[config.mk]
export PLATFORM = ihp-sg13g2
export DESIGN_NAME = btn_bank
export DESIGN_NICKNAME = d
export VERILOG_FILES = /design/src/rtl/btn_pkg.sv /design/src/rtl/btn_chan.sv /design/src/rtl/btn_bank.sv
export SDC_FILE = /design/constraint.sdc
export NUM_CORES = 1
export LEC_CHECK = 0
export BUFFER_PORTS_ARGS = -buffer_cell sg13g2_buf_4
export CORE_UTILIZATION = 51
export CTS_CLUSTER_DIAMETER = 80
export DETAILED_ROUTE_END_ITERATION = 10
export GPL_ROUTABILITY_DRIVEN = 0
export GPL_TIMING_DRIVEN = 0
export PLACE_DENSITY = 0.68
export SLEW_MARGIN = 20
export SYNTH_ARGS = -nofsm -noshare
export SYNTH_HDL_FRONTEND = slang
export SYNTH_SLANG_ARGS = --single-unit
[constraint.sdc]
create_clock -name i_clk -period 3.5 [get_ports i_clk]
set_input_delay 0 -clock i_clk [delete_from_list [all_inputs] [get_ports i_clk]]
set_output_delay 0 -clock i_clk [all_outputs]
set_load 0.02 [all_outputs]
[src/rtl/btn_pkg.sv]
// Shared types and sizing helpers for the pushbutton conditioner bank.
package btn_pkg;

    typedef enum logic [1:0] {
        IDLE         = 2'd0,
        PRESS_WAIT   = 2'd1,
        HELD         = 2'd2,
        RELEASE_WAIT = 2'd3
    } btn_state_t;

    // Bits needed to hold 0..max_val; never narrower than one bit.
    function automatic int cnt_width(input int max_val);
        return (max_val < 1) ? 1 : $clog2(max_val + 1);
    endfunction

endpackage

[src/rtl/btn_chan.sv]
// One button channel: synchroniser, debounce FSM, press/release/repeat strobes.
//
// state        | meaning
// IDLE         | stable released
// PRESS_WAIT   | input pressed, waiting for it to stay pressed long enough
// HELD         | stable pressed, repeat timer running
// RELEASE_WAIT | input released, waiting to confirm; repeat timer frozen
module btn_chan
    import btn_pkg::*;
#(
    parameter int SYNC_STAGES     = 2,
    parameter int DEBOUNCE_CYCLES = 250000,
    parameter int REPEAT_DELAY    = 12500000,
    parameter int REPEAT_PERIOD   = 2500000,
    parameter int ACTIVE_LOW      = 0
) (
    input  logic i_clk,
    input  logic i_rst,
    input  logic i_btn,
    output logic o_level,
    output logic o_press_stb,
    output logic o_release_stb,
    output logic o_repeat_stb
);

    localparam int DEB_MAX   = DEBOUNCE_CYCLES - 1;
    localparam int DELAY_MAX = (REPEAT_DELAY > 0) ? REPEAT_DELAY - 1 : 0;
    localparam int PER_MAX   = REPEAT_PERIOD - 1;
    localparam int REP_MAX   = (DELAY_MAX > PER_MAX) ? DELAY_MAX : PER_MAX;
    localparam int DEB_W     = cnt_width(DEB_MAX);
    localparam int REP_W     = cnt_width(REP_MAX);

    localparam logic [DEB_W-1:0] DEB_LOAD   = DEB_W'(DEB_MAX);
    localparam logic [REP_W-1:0] DELAY_LOAD = REP_W'(DELAY_MAX);
    localparam logic [REP_W-1:0] PER_LOAD   = REP_W'(PER_MAX);
    localparam logic             REP_EN     = (REPEAT_DELAY != 0);
    localparam logic             INV        = (ACTIVE_LOW != 0);

    logic [SYNC_STAGES-1:0] r_sync;
    logic                   w_s;
    btn_state_t             r_state;
    logic [DEB_W-1:0]       r_deb;
    logic [REP_W-1:0]       r_rep;

    always_ff @(posedge i_clk) begin
        if (i_rst) begin
            r_sync <= '0;
        end else begin
            r_sync <= {r_sync[SYNC_STAGES-2:0], i_btn ^ INV};
        end
    end

    assign w_s = r_sync[SYNC_STAGES-1];

    // Both timers are down-counters loaded with (span - 1) and fire on zero.
    always_ff @(posedge i_clk) begin
        if (i_rst) begin
            r_state       <= IDLE;
            r_deb         <= '0;
            r_rep         <= '0;
            o_level       <= 1'b0;
            o_press_stb   <= 1'b0;
            o_release_stb <= 1'b0;
            o_repeat_stb  <= 1'b0;
        end else begin
            o_press_stb   <= 1'b0;
            o_release_stb <= 1'b0;
            o_repeat_stb  <= 1'b0;
            case (r_state)
                IDLE: begin
                    if (w_s) begin
                        r_state <= PRESS_WAIT;
                        r_deb   <= DEB_LOAD;
                    end
                end
                PRESS_WAIT: begin
                    if (!w_s) begin
                        r_state <= IDLE;
                    end else if (r_deb == '0) begin
                        r_state     <= HELD;
                        o_level     <= 1'b1;
                        o_press_stb <= 1'b1;
                        r_rep       <= DELAY_LOAD;
                    end else begin
                        r_deb <= r_deb - 1'b1;
                    end
                end
                HELD: begin
                    if (!w_s) begin
                        r_state <= RELEASE_WAIT;
                        r_deb   <= DEB_LOAD;
                    end
                    // An expiry on the cycle the input drops is held at zero
                    // and fires once the press is confirmed again.
                    if (REP_EN) begin
                        if (r_rep != '0) begin
                            r_rep <= r_rep - 1'b1;
                        end else if (w_s) begin
                            o_repeat_stb <= 1'b1;
                            r_rep        <= PER_LOAD;
                        end
                    end
                end
                RELEASE_WAIT: begin
                    if (w_s) begin
                        r_state <= HELD;
                    end else if (r_deb == '0) begin
                        r_state       <= IDLE;
                        o_level       <= 1'b0;
                        o_release_stb <= 1'b1;
                    end else begin
                        r_deb <= r_deb - 1'b1;
                    end
                end
                default: r_state <= IDLE;
            endcase
        end
    end

endmodule

[src/rtl/btn_bank.sv]
// Bank of independent button conditioners sharing one clock and reset.
module btn_bank
    import btn_pkg::*;
#(
    parameter int N_BTN           = 5,
    parameter int SYNC_STAGES     = 2,
    parameter int DEBOUNCE_CYCLES = 250000,
    parameter int REPEAT_DELAY    = 12500000,
    parameter int REPEAT_PERIOD   = 2500000,
    parameter int ACTIVE_LOW      = 0
) (
    input  logic             i_clk,
    input  logic             i_rst,
    input  logic [N_BTN-1:0] i_btn,
    output logic [N_BTN-1:0] o_level,
    output logic [N_BTN-1:0] o_press_stb,
    output logic [N_BTN-1:0] o_release_stb,
    output logic [N_BTN-1:0] o_repeat_stb
);

    if (N_BTN < 1) begin : g_bad_n_btn
        $error("btn_bank: N_BTN must be >= 1");
    end
    if (SYNC_STAGES < 2) begin : g_bad_sync
        $error("btn_bank: SYNC_STAGES must be >= 2");
    end
    if (DEBOUNCE_CYCLES < 1) begin : g_bad_debounce
        $error("btn_bank: DEBOUNCE_CYCLES must be >= 1");
    end
    if (REPEAT_DELAY < 0) begin : g_bad_delay
        $error("btn_bank: REPEAT_DELAY must be >= 0");
    end
    if (REPEAT_PERIOD < 1) begin : g_bad_period
        $error("btn_bank: REPEAT_PERIOD must be >= 1");
    end
    if (ACTIVE_LOW != 0 && ACTIVE_LOW != 1) begin : g_bad_polarity
        $error("btn_bank: ACTIVE_LOW must be 0 or 1");
    end

    for (genvar g = 0; g < N_BTN; g++) begin : g_chan
        btn_chan #(
            .SYNC_STAGES     (SYNC_STAGES),
            .DEBOUNCE_CYCLES (DEBOUNCE_CYCLES),
            .REPEAT_DELAY    (REPEAT_DELAY),
            .REPEAT_PERIOD   (REPEAT_PERIOD),
            .ACTIVE_LOW      (ACTIVE_LOW)
        ) u_chan (
            .i_clk         (i_clk),
            .i_rst         (i_rst),
            .i_btn         (i_btn[g]),
            .o_level       (o_level[g]),
            .o_press_stb   (o_press_stb[g]),
            .o_release_stb (o_release_stb[g]),
            .o_repeat_stb  (o_repeat_stb[g])
        );
    end

endmodule

# == Word-level counts from Yosys, hierarchy flattened ==
# Index checks and enable logic that the tools add are counted.
# totals
word_cells,315
regBits,250
output_inout_bits,20
inputBits,7
# classes
bitwise,20
add_sub_neg,10
n_mux,125
n_reduce_logical,60
n_eq_ne,60
# op_table
cell,count
two-way mux 24 bit,20
two-way mux 18 bit,25
one-hot mux 18 bit (4 select lines),5
one-hot mux 24 bit (2 select lines),5
nonzero test 24 bit,5
"subtractor 24 x 1 -> 24 bit, second input constant",5
logical NOT 18 bit,5
"subtractor 18 x 1 -> 18 bit, second input constant",5
two-way mux 2 bit,30
AND reduction 4 bit,15
OR reduction 3 bit,15
"inequality test 2 x 1 -> 1 bit, second input constant",20
one-hot mux 2 bit (4 select lines),5
two-way mux 1 bit,30
"inequality test 3 x 1 -> 1 bit, second input constant",10
AND reduction 5 bit,5
"== test 2 bit, second input constant",10
"inequality test 2 bit, second input constant",10
NOT 1 bit,20
nonzero test 2 bit,10
"inequality test 3 bit, second input constant",5
"== test 2 x 1 -> 1 bit, second input constant",5
logical NOT 2 bit,5
one-hot mux 1 bit (2 select lines),5

# == Logic depth before layout (Yosys ltp) ==
# Gate-level depths: netlist (run 1).
# depth
depth_word,4
depth_mapped,11
mapped_depth_nobuf,6

# == Cells and area by module ==
# From an unflattened synthesis (run 1), not the netlist that was laid out.
# hier_totals
cells_unflattened,1740
hier_area_um2,26641.8
# by_module_without_submodules
mod,area_each_um2,n_inst,seq_area_each_um2,cells_per_inst
btn_chan (g_chan[0].u_chan ...),5303.4,3,2449.4,344
btn_chan (g_chan[3].u_chan),5677.0,1,2449.4,378
btn_chan (g_chan[4].u_chan),5054.7,1,2449.4,330

# == Worst setup path before layout (run 1) ==
# No wires, ideal clock.
# synth_timing
kind,register to register
start,register g_chan[2].u_chan.r_deb[7]
end,register g_chan[2].u_chan.r_rep[5]
t_arrival_ns,1.351
required_time_ns,3.376
path_buffers,5
stages_incl_launch_ff,12
setup_time_ns,0.124
setup_slack_ns,2.025
synth_period_minus_slack_ns,1.475
path_cell_list,dfrbpq_1 buf_8 nor4_2 and4_1 buf_2 nand4_1 buf_4 and2_1 buf_4 buf_8 a221oi_1 nor2_1
# synth_via
elab_chain_len,3
# synth_rtl
element,line_no,source
"start, declared",btn_chan.sv:42,logic [DEB_W-1:0] r_deb;
"start signal, assigned",btn_chan.sv:85,r_deb <= r_deb - 1'b1;
"start signal, assigned",btn_chan.sv:112,r_deb <= r_deb - 1'b1;
logical NOT 18 bit,btn_chan.sv:79,end else if (r_deb == '0) begin
inequality test 2 x 1 -> 1 bit (no source line),n/a,
AND reduction 4 bit (no source line),n/a,
"end signal, assigned",btn_chan.sv:97,r_rep <= r_rep - 1'b1;
"end, declared",btn_chan.sv:43,logic [REP_W-1:0] r_rep;
# Every way passes these cells.
# A chain may end at the register's enable or synchronous reset.

# == Worst setup path after layout (run 1) ==
# layout_timing
start,register g_chan[2].u_chan.r_deb[4]
end,register g_chan[2].u_chan.r_rep[5]
# Same word-level chain as after synthesis.

==> flow_summary.ini, run 1 <==
[worst_setup_path]
cpPeakStageDelay_ns = 0.22
regToRegSetupSlack_ns = 1.39
worst_path_max_delay_cell = nor4_1
cp_max_fo = 8
r2r-start = g_chan[2].u_chan.r_deb[4]
required_ns = 3.66
crit_family = buffers and inverters
path_buf_inv = 7
worstSetupPathDepth = 13
crit_type = reg2reg
cp_cell_sequence = nor4_1 > and2_1 > buf_1 > buf_1 > nand4_1 > buf_4 > buf_1 > and2_1 > buf_4 > buf_8 > buf_1 > a221oi_1 > nor2_1
cp-startpoint = g_chan[2].u_chan.r_deb[4]
crit_end = g_chan[2].u_chan.r_rep[5]
crit_path_frequent_cell = buf_1
worst_setup_path_end_kind = register
r2r_end = g_chan[2].u_chan.r_rep[5]
r2r_cells = 13
critPathArrivalTime_ns = 2.27
startpoint_type = register

[clock_network]
root_buffer = buf_8
clkLatencyLatePin_ns = 0.30
htreeDepth = 3
clock_sinks = 250
holdBufCountCts = 5
clockBufferDepth = 3
numCtsBuffers = 41
cts_resized = 0
postCtsSetupRepairBufs = 0
cts_tree = built
cts.clk_slew.worst_paths_ns = 0.02

[die]
coreArea_sq_um = 50210
start_util = 0.5173
ioPinCount = 27
die-area_sq_um = 67950
nWellTaps = 0
fp-row-count = 59
dieHeight_microns = 260.7
chipWidth_microns = 260.7

[timing]
finalSetupViolations = 0
min_period_ns = 2.106
max_slew.worst_pin.slew_ns = 0.4667
finalHoldViolations = 0
drv_fanout = 0
finClkSkew_ns = 0.008004
holdWs_ns = 0.07638
totalNegativeSetupSlack_ns = 0
maxSlewHeadroom = 0.8139
rsz0062_at_grt = no
drv_slew = 0
fin_crit_sh = 0.6017
max_freq_ghz = 0.4749

[routing]
drt_iter0_markers = 885
first_pass_iters = 5
ant_nets = 0
route.metal4.wl_microns = 2466
wl_metal3_microns = 22440
vias = 13210
postRouteWirelength_microns = 53130
drcViolationCount = 0
wire_per_inst_microns = 25.10
routedLengthmetal2_microns = 28190
vias_per_cell = 6.239

[layout]
final_cell_mix = dfrbpq_1, tiehi, buf_1
nets = 2121
drive_gt1_frac = 0.06708
diodes = 0
stdcell_count = 2117
area.growth.synth_to_final_pct = 17.26

[power]
ir_drop_v = 0.002861
power_density_nw_per_um2 = 222.6
finalPower_mw = 6.779
power.static_leakage_nw = 1381

[synth]
ys_seq_area_frac = 0.4716
synth_cell_types = 37
syn_area_sq_um = 25970
synth.ff_latch_count = 250
avgSynthCellArea_sq_um = 15.12
syn_inst = 1718
yosys_warnings = 1

[global_routing]
grt_pass1_vias = 12570
grt_pass1_wl_microns = 83920
antenna_found_initial = 0
grt_util_all_layers = 0.1026
gr-total-overflow = 0
grt_max_degree = 9

[outcome]
status = finished clean

[placed_design]
hpwl_microns = 40170
numPlacedInstances = 2066
port-buffer-count = 25

[min_path]
holdCritPathClass = in2reg

[job]
maxCapViolations = 0
[registers in the layout, summed over array words and instances, names as in the netlist]
register / cells
g_chan.u_chan.r_state: 10
g_chan.u_chan.r_sync: 10
g_chan.u_chan.r_rep: 120
g_chan.u_chan.r_deb: 90
g_chan.u_chan.o_repeat_stb: 5
g_chan.u_chan.o_level: 5
g_chan.u_chan.o_release_stb: 5
g_chan.u_chan.o_press_stb: 5
[area by class of cell]
class / count / area (sq um)
plain buffers: 168 / 1462
clock buffers: 41 / 1664
clock inverters: 5 / 29.03
fillers: 2726 / 19750
inverters: 81 / 440.9
multi-input cells: 1218 / 11810
flip-flops and latches: 250 / 12250
tie cells: 250 / 1814
repair buffers: 104 / 981.6
[through the flow]
stage / utilization / cell area, sq um / setup WS (ns)
after floorplan: - / 27780 / 2.025
after global routing: 0.6066 / 30450 / 1.217
final: 0.6066 / 30450 / 1.394
after CTS: 0.6066 / 30450 / 1.371
after detailed placement: 0.5712 / 28680 / 1.389
after global placement: 0.5605 / 28140 / 1.789
[worst min-delay path, cell delays in order]
cell	delay [ns]
buf_1	0.13
nor2_1	0.09
and3_1	0.11
[metal layers]
metal,GRT usage,vias up,share of wire
Metal1,-,6818,-
Metal2,0.2678,5970,0.53
Metal3,0.1534,418,0.42
Metal4,0.001462,2,0.046
Metal5,0,-,0.00045
[where the power goes]
group          internal [mW]  switching (mW)  total, mW
Clock                   1.52           0.844       2.36
Combinational          0.148           0.300      0.449
Sequential              3.94          0.0267       3.97
Total                   5.61            1.17       6.78
[cells in the mapped netlist, drive strengths merged]
library cell	n	share of area
dfrbpq	250	0.47
a21oi	185	0.065
o21ai	179	0.063
buf	168	0.056
nor2	164	0.046
nand2	120	0.034
nor3	100	0.035
inv	81	0.017
nor4	73	0.036
nand3	55	0.019
a221oi	43	0.024
a21o	32	0.016
nor2b	30	0.011
or2	30	0.010
nand2b	28	0.010
and3	27	0.013
and2	26	0.0091
nand4	25	0.010
a22oi	21	0.0088
nand3b	21	0.010
and4	14	0.0078
or4	14	0.0078
mux2	10	0.0070
or3	8	0.0039
xnor2	7	0.0039
xor2	6	0.0034
tiehi	1	0.00028
[worst min path at each step]
stage                   from                             to  slack, ns  cells after the start
floorplan           i_btn[0]     g_chan[0].u_chan.r_sync[0]       0.09                      1
global placement    i_btn[4]     g_chan[4].u_chan.r_sync[0]       0.15                      2
detailed placement  i_btn[4]     g_chan[4].u_chan.r_sync[0]       0.16                      2
CTS                    i_rst  g_chan[0].u_chan.o_repeat_stb       0.03                      3
global route           i_rst  g_chan[0].u_chan.o_repeat_stb       0.03                      3
finish                 i_rst  g_chan[0].u_chan.o_repeat_stb       0.08                      3
[kinds of logic (layout without fill, tap and decap cells)]
kind of cell / count (synthesis) / count (layout) / synth area share
and+or+nand+nor: 735 / 735 / 0.2648
buffers and inverters: 249 / 399 / 0.07329
muxes: 10 / 10 / 0.006986
xor gates and xnor gates: 13 / 13 / 0.007266
DFF: 250 / 250 / 0.4716
AOI/OAI and AO/OA: 460 / 460 / 0.1758
other: 1 / 250 / 0.0002795
Power figures use the tool's default switching activity.
==> run 2, diff against run 1 <==
--- a/config.mk
+++ b/config.mk
@@ -5,6 +5,7 @@
 export SDC_FILE = /design/constraint.sdc
 export NUM_CORES = 1
 export LEC_CHECK = 0
+export ABC_AREA = 1
 export BUFFER_PORTS_ARGS = -buffer_cell sg13g2_buf_4
 export CORE_UTILIZATION = 51
 export CTS_CLUSTER_DIAMETER = 80
==> constraint.sdc (replaced) <==
create_clock -name i_clk -period 2 [get_ports i_clk]
set_input_delay 0 -clock i_clk [delete_from_list [all_inputs] [get_ports i_clk]]
set_output_delay 0 -clock i_clk [all_outputs]
set_load 0.02 [all_outputs]
==> flow_summary.ini, run 2 <==
[placed_design]
place_ws_ns = -0.8434
port-buffer-count = 25
hpwl_microns = 35210

[clock_network]
root_buffer = buf_8
clockBufferDepth = 3
cts.clk_slew.worst_paths_ns = 0.03
clock_sinks = 250
numCtsBuffers = 41
cts_tree = built
clkLatencyLatePin_ns = 0.30
htreeDepth = 3

[layout]
largest_register_ffs = 120
nets = 2689
final_cell_mix = buf_1, tiehi, dfrbpq_1
largestRegisters = g_chan.u_chan.r_rep: 120 flops, g_chan.u_chan.r_deb: 90 flops
drive_gt1_frac = 0.2296
fin_util = 0.7545
final_common_cell = buf_1
diodes = 0
nFillCells = 2111
largest_register = g_chan.u_chan.r_rep
area.growth.synth_to_final_pct = 45.27

[die]
chipWidth_microns = 258
nWellTaps = 0
start_util = 0.5194
ioPinCount = 27
coreArea_sq_um = 48830
dieHeight_microns = 258
fp-row-count = 58
die-area_sq_um = 66560

[routing]
vias_per_cell = 5.699
drcViolationCount = 0
first_pass_iters = 5
vias = 15290
postRouteWirelength_microns = 61200
wire_per_inst_microns = 22.81
drt_iter0_markers = 1054
ant_nets = 0

[power]
ir_drop_v = 0.01589
finalPower_mw = 14.25
power_density_nw_per_um2 = 386.7
power.static_leakage_nw = 1029

[worst_setup_path]
cp-startpoint = g_chan[1].u_chan.r_deb[0]
startpoint_type = register
worst_path_max_delay_cell = dfrbpq_2
regToRegSetupSlack_ns = -0.15
crit_family = simple AND/OR/NAND/NOR gates
crit_path_frequent_cell = nor3_2
critPathArrivalTime_ns = 2.31
crit_type = reg2reg
cp_max_fo = 8
worst_setup_path_end_kind = register
r2r_cells = 19
cp_cell_sequence = nor3_2 > nand3_1 > buf_2 > nor3_2 > nand4_1 > nor3_2 > buf_1 > nand3_1 > buf_2 > nor3_2 > buf_2 > nand2_2 > nand2_2 > buf_8 > buf_16 > buf_16 > buf_16 > o21ai_1 > a21oi_1
r2r_end = g_chan[1].u_chan.r_deb[10]
required_ns = 2.16
cpPeakStageDelay_ns = 0.20
r2r-start = g_chan[1].u_chan.r_deb[0]
worstSetupPathDepth = 19
path_buf_inv = 8

[global_routing]
grt_max_degree = 9
grt_util_all_layers = 0.1127
antenna_found_initial = 0
grt_pass1_wl_microns = 90510
gr-total-overflow = 0
grt_pass1_vias = 14060

[timing]
max_freq_ghz = 0.4643
drv_fanout = 0
finalSetupViolations = 123
layout_setup_ws_ns = -0.1540
fin_crit_sh = 1.077
finClkSkew_ns = 0.009626
maxSlewHeadroom = 0.8391
drv_slew = 0
max_slew.worst_pin.slew_ns = 0.4035
rsz0062_at_grt = yes
finalHoldViolations = 0
min_period_ns = 2.154

[synth]
netlist_top_cells_area = dfrbpq_1, nand2_1, a21oi_1, nor2_1, inv_1
yosys_warnings = 1
syn_area_sq_um = 25360
ys_seq_area_frac = 0.4829
yosysMostFrequentCell = nand2_1
netlist.area_leader.share = 0.4829
syn_inst = 1806
synth_cell_types = 32
synth.ff_latch_count = 250
avgSynthCellArea_sq_um = 14.04
yosys-top-cells-count = nand2_1, dfrbpq_1, a21oi_1
synthFlopType = dfrbpq_1
yosys.area.top_type = dfrbpq_1

[outcome]
status = finished with violations
violations = setup timing

[job]
maxCapViolations = 0

[min_path]
min_delay_path_depth = 2
hold_path_end = g_chan[0].u_chan.r_state[0]
holdCritPathClass = in2reg
min_from = i_rst
## run 2: cell types whose count changed after synthesis, sizes merged, moves of 25 or more
cell    delta
a21oi     +58
a221oi    -42
and3      -25
buf       -68
inv      +130
nand2    +225
nand3     +47
nor4      -66
o21ai     -55
or2       -26
## run 2: worst max path at each step
stage,endpoint
2_1_floorplan,g_chan[0].u_chan.r_rep[0]
3_3_place_gp,g_chan[2].u_chan.r_rep[14]
3_5_place_dp,g_chan[3].u_chan.r_deb[14]
4_1_cts,g_chan[3].u_chan.r_rep[19]
5_1_grt,g_chan[3].u_chan.r_rep[9]
6_report,g_chan[1].u_chan.r_deb[10]
## run 2: through the flow
| step | setup TNS [ns] | area (sq um) | hold slack [ns] | cells |
|---|---|---|---|---|
| final | -9.919 | 36840 | 0.1086 | 2683 |
| after global routing | -34.05 | 36840 | 0.09253 | 2683 |
| after CTS | -2.934 | 34150 | 0.07167 | 2630 |
| after detailed placement | -92.38 | 28030 | 0.1554 | 2149 |
| after global placement | -56.81 | 27530 | 0.1560 | 2080 |
| after floorplan | 0 | 27170 | 0.09013 | 2055 |
## run 2: routing by layer
layer   global-route usage  share of wire  routed length [microns]
Metal5                   0        0.00051                       31
Metal4            0.003628          0.070                     4258
Metal3              0.1627           0.39                    23960
Metal2              0.2983           0.54                    32950
## run 2: cell type report
class                   instances  area, sq um  share of cell area
plain buffers                  97         1187             0.03221
clock buffers                  42         1687             0.04580
clock inverters                 2        12.70           0.0003447
inverters                     211         1234             0.03349
multi-input cells            1244        12550              0.3407
flip-flops and latches        250        12290              0.3334
tie cells                     250         1814             0.04925
repair buffers                587         6071              0.1648
## run 2: timing repair
action                     CTS  global route
setup endpoints to repair  227           224
hold endpoints to repair     5             0
pin swaps                  115           195
hold buffers                 5             0
resized for setup          217           372
setup buffers              468           160
## run 2: cells by family after synthesis
family / synth area share
compound gates: 0.1490
xor+xnor: 0.01488
other cells: 0.0002862
buf+inv: 0.08113
flops: 0.4829
simple gates: 0.2718
## run 2: worst register-to-register path, stage delays in order (launching register included)
cell and delay [ns]:
dfrbpq_2 0.20, nor3_2 0.12, nand3_1 0.12, buf_2 0.11
nor3_2 0.09, nand4_1 0.18, nor3_2 0.11, buf_1 0.10
nand3_1 0.08, buf_2 0.10, nor3_2 0.09, buf_2 0.12
nand2_2 0.08, nand2_2 0.07, buf_8 0.09, buf_16 0.07
buf_16 0.07, buf_16 0.07, o21ai_1 0.07, a21oi_1 0.08
## run 2: where the power goes
group / switching (mW) / total, mW / internal (mW)
combinational: 1.62 / 2.96 / 1.34
sequential: 0.0861 / 7.10 / 7.01
clock: 1.50 / 4.19 / 2.69
==> run 3, diff against run 2 <==
--- a/config.mk
+++ b/config.mk
@@ -7,12 +7,15 @@
 export LEC_CHECK = 0
 export ABC_AREA = 1
 export BUFFER_PORTS_ARGS = -buffer_cell sg13g2_buf_4
-export CORE_UTILIZATION = 51
+export CELL_PAD_IN_SITES_DETAIL_PLACEMENT = 1
+export CELL_PAD_IN_SITES_GLOBAL_PLACEMENT = 2
+export CORE_UTILIZATION = 41
 export CTS_CLUSTER_DIAMETER = 80
 export DETAILED_ROUTE_END_ITERATION = 10
 export GPL_ROUTABILITY_DRIVEN = 0
 export GPL_TIMING_DRIVEN = 0
-export PLACE_DENSITY = 0.68
+export PLACE_DENSITY = 0.81
+export REMOVE_ABC_BUFFERS = 1
 export SLEW_MARGIN = 20
 export SYNTH_ARGS = -nofsm -noshare
 export SYNTH_HDL_FRONTEND = slang
==> flow_summary.ini, run 3 (synthesis gave the netlist of run 2 again) <==
[layout]
drive_gt1_frac = 0.2332
multi_input_area_sq_um = 12470
final_common_cell = buf_1
final_cell_mix = buf_1, tiehi, dfrbpq_1
nFillCells = 4230
largestRegisters = g_chan.u_chan.r_rep: 120 flops, g_chan.u_chan.r_deb: 90 flops
largest_register_ffs = 120
nets = 2594
largest_register = g_chan.u_chan.r_rep
regArea_sq_um = 12290
area.growth.synth_to_final_pct = 40.95
fin_area_sq_um = 35750
diodes = 0

[clock_network]
clkLatencyLatePin_ns = 0.32
htreeDepth = 3
numCtsBuffers = 42
clockBufferDepth = 3
cts.clk_slew.worst_paths_ns = 0.03
clock_sinks = 250
root_buffer = buf_8
cts_tree = built

[min_path]
holdCritPathClass = in2reg

[worst_setup_path]
startpoint_type = register
r2r_cells = 27
cpPeakStageDelay_ns = 0.21
worst_setup_path_end_kind = register
crit_family = buffers and inverters
crit_path_frequent_cell = buf_1
regToRegSetupSlack_ns = -0.19
critPathArrivalTime_ns = 2.37
worst_path_max_delay_cell = dfrbpq_2
crit_end = g_chan[3].u_chan.r_rep[1]
r2r-start = g_chan[3].u_chan.r_rep[0]
cp_max_fo = 3
r2r_end = g_chan[3].u_chan.r_rep[1]
cp-startpoint = g_chan[3].u_chan.r_rep[0]
worstSetupPathDepth = 27
path_buf_inv = 23
crit_type = reg2reg
required_ns = 2.19

[routing]
drt_iter0_markers = 593
vias = 14060
drcViolationCount = 0
postRouteWirelength_microns = 59980
wire_per_inst_microns = 23.08
ant_nets = 0
vias_per_cell = 5.411
first_pass_iters = 5

[timing]
finalSetupViolations = 64
drv_slew = 0
finClkSkew_ns = 0.01128
layout_setup_ws_ns = -0.1854
min_period_ns = 2.185
fin_crit_sh = 1.093
max_slew.worst_pin.slew_ns = 0.3667
drv_fanout = 0
rsz0062_at_grt = yes
finalHoldViolations = 0
max_freq_ghz = 0.4576
maxSlewHeadroom = 0.8537

[die]
chipWidth_microns = 283.7
ioPinCount = 27
nWellTaps = 0
die-area_sq_um = 80490
coreArea_sq_um = 60970
dieHeight_microns = 283.7
fp-row-count = 65
start_util = 0.4160

[global_routing]
grt_pass1_vias = 14470
grt_pass1_wl_microns = 91710
gr-total-overflow = 0
grt_util_all_layers = 0.09179
antenna_found_initial = 0
grt_max_degree = 9

[power]
finalPower_mw = 14.79
power_density_nw_per_um2 = 413.8
ir_drop_v = 0.007512
power.static_leakage_nw = 1522

[placed_design]
hpwl_microns = 34640
placed_cell_area_sq_um = 27460
place_ws_ns = -0.9038
port-buffer-count = 26

[outcome]
status = finished with violations
violations = setup timing

[job]
maxCapViolations = 0
[run 3: area by class of cell]
type	instances	share of cell area
Tie cell	250	0.05076
Multi-Input combinational cell	1244	0.3488
Clock buffer	50	0.05735
Clock inverter	6	0.001167
Inverter	211	0.03370
Timing Repair Buffer	588	0.1645
Sequential cell	250	0.3438
[run 3: timing repair]
| action | 4_1_cts | 5_1_grt |
|---|---|---|
| pin swaps | 102 | 174 |
| hold buffers | 5 | 0 |
| setup buffers | 401 | 222 |
| gates resized for setup | 162 | 400 |
| hold endpoints to repair | 5 | 0 |
| setup endpoints to repair | 232 | 227 |
[run 3: worst min path at each step]
stage	startpoint	end	slack, ns	cells past startpoint
3_3_place_gp	i_btn[3]	g_chan[3].u_chan.r_sync[0]	0.15	2
5_1_grt	i_rst	g_chan[1].u_chan.o_release_stb	0.13	3
6_report	i_rst	g_chan[1].u_chan.o_release_stb	0.11	3
2_1_floorplan	i_rst	g_chan[1].u_chan.r_rep[16]	0.05	1
3_5_place_dp	i_btn[0]	g_chan[0].u_chan.r_sync[0]	0.16	2
4_1_cts	i_rst	g_chan[1].u_chan.o_release_stb	0.13	3
[run 3: per-layer routing]
layer | track usage | share of wire | wire, microns | vias up
Metal1 | - | - | - | 7425
Metal2 | 0.2420 | 0.58 | 35060 | 6416
Metal3 | 0.1340 | 0.39 | 23200 | 220
Metal4 | 0.002617 | 0.029 | 1710 | 2
Metal5 | 0 | 0.00022 | 13 | -
[run 3: stage by stage]
step | utilization | std cells | hold slack (ns) | setup TNS [ns]
floorplan | - | 1955 | 0.04990 | -14.00
global placement | 0.4371 | 1981 | 0.1530 | -160.63
detailed placement | 0.4504 | 2093 | 0.1554 | -120.83
CTS | 0.5413 | 2512 | 0.1307 | -1.253
global route | 0.5863 | 2599 | 0.1300 | -28.44
finish | 0.5863 | 2599 | 0.1144 | -4.703
[run 3: worst reg2reg max path, stage by stage, from the launching register on]
cell	delay, ns
dfrbpq_2	0.21
buf_1	0.08
buf_1	0.06
buf_1	0.06
buf_1	0.06
buf_1	0.07
buf_1	0.08
buf_1	0.07
buf_1	0.06
buf_1	0.07
buf_1	0.06
buf_1	0.06
buf_1	0.06
buf_1	0.07
buf_1	0.07
buf_1	0.08
buf_1	0.09
buf_1	0.07
buf_1	0.06
buf_1	0.07
buf_1	0.08
buf_1	0.07
buf_1	0.07
buf_1	0.08
nand2_2	0.05
nand3_1	0.05
nand2_1	0.08
a21oi_2	0.07
[run 3: report_power, final]
group	total, mW	switching [mW]	internal [mW]
clock	4.94	1.67	3.27
sequential	7.10	0.0892	7.01
combinational	2.75	1.53	1.22
total	14.8	3.29	11.5
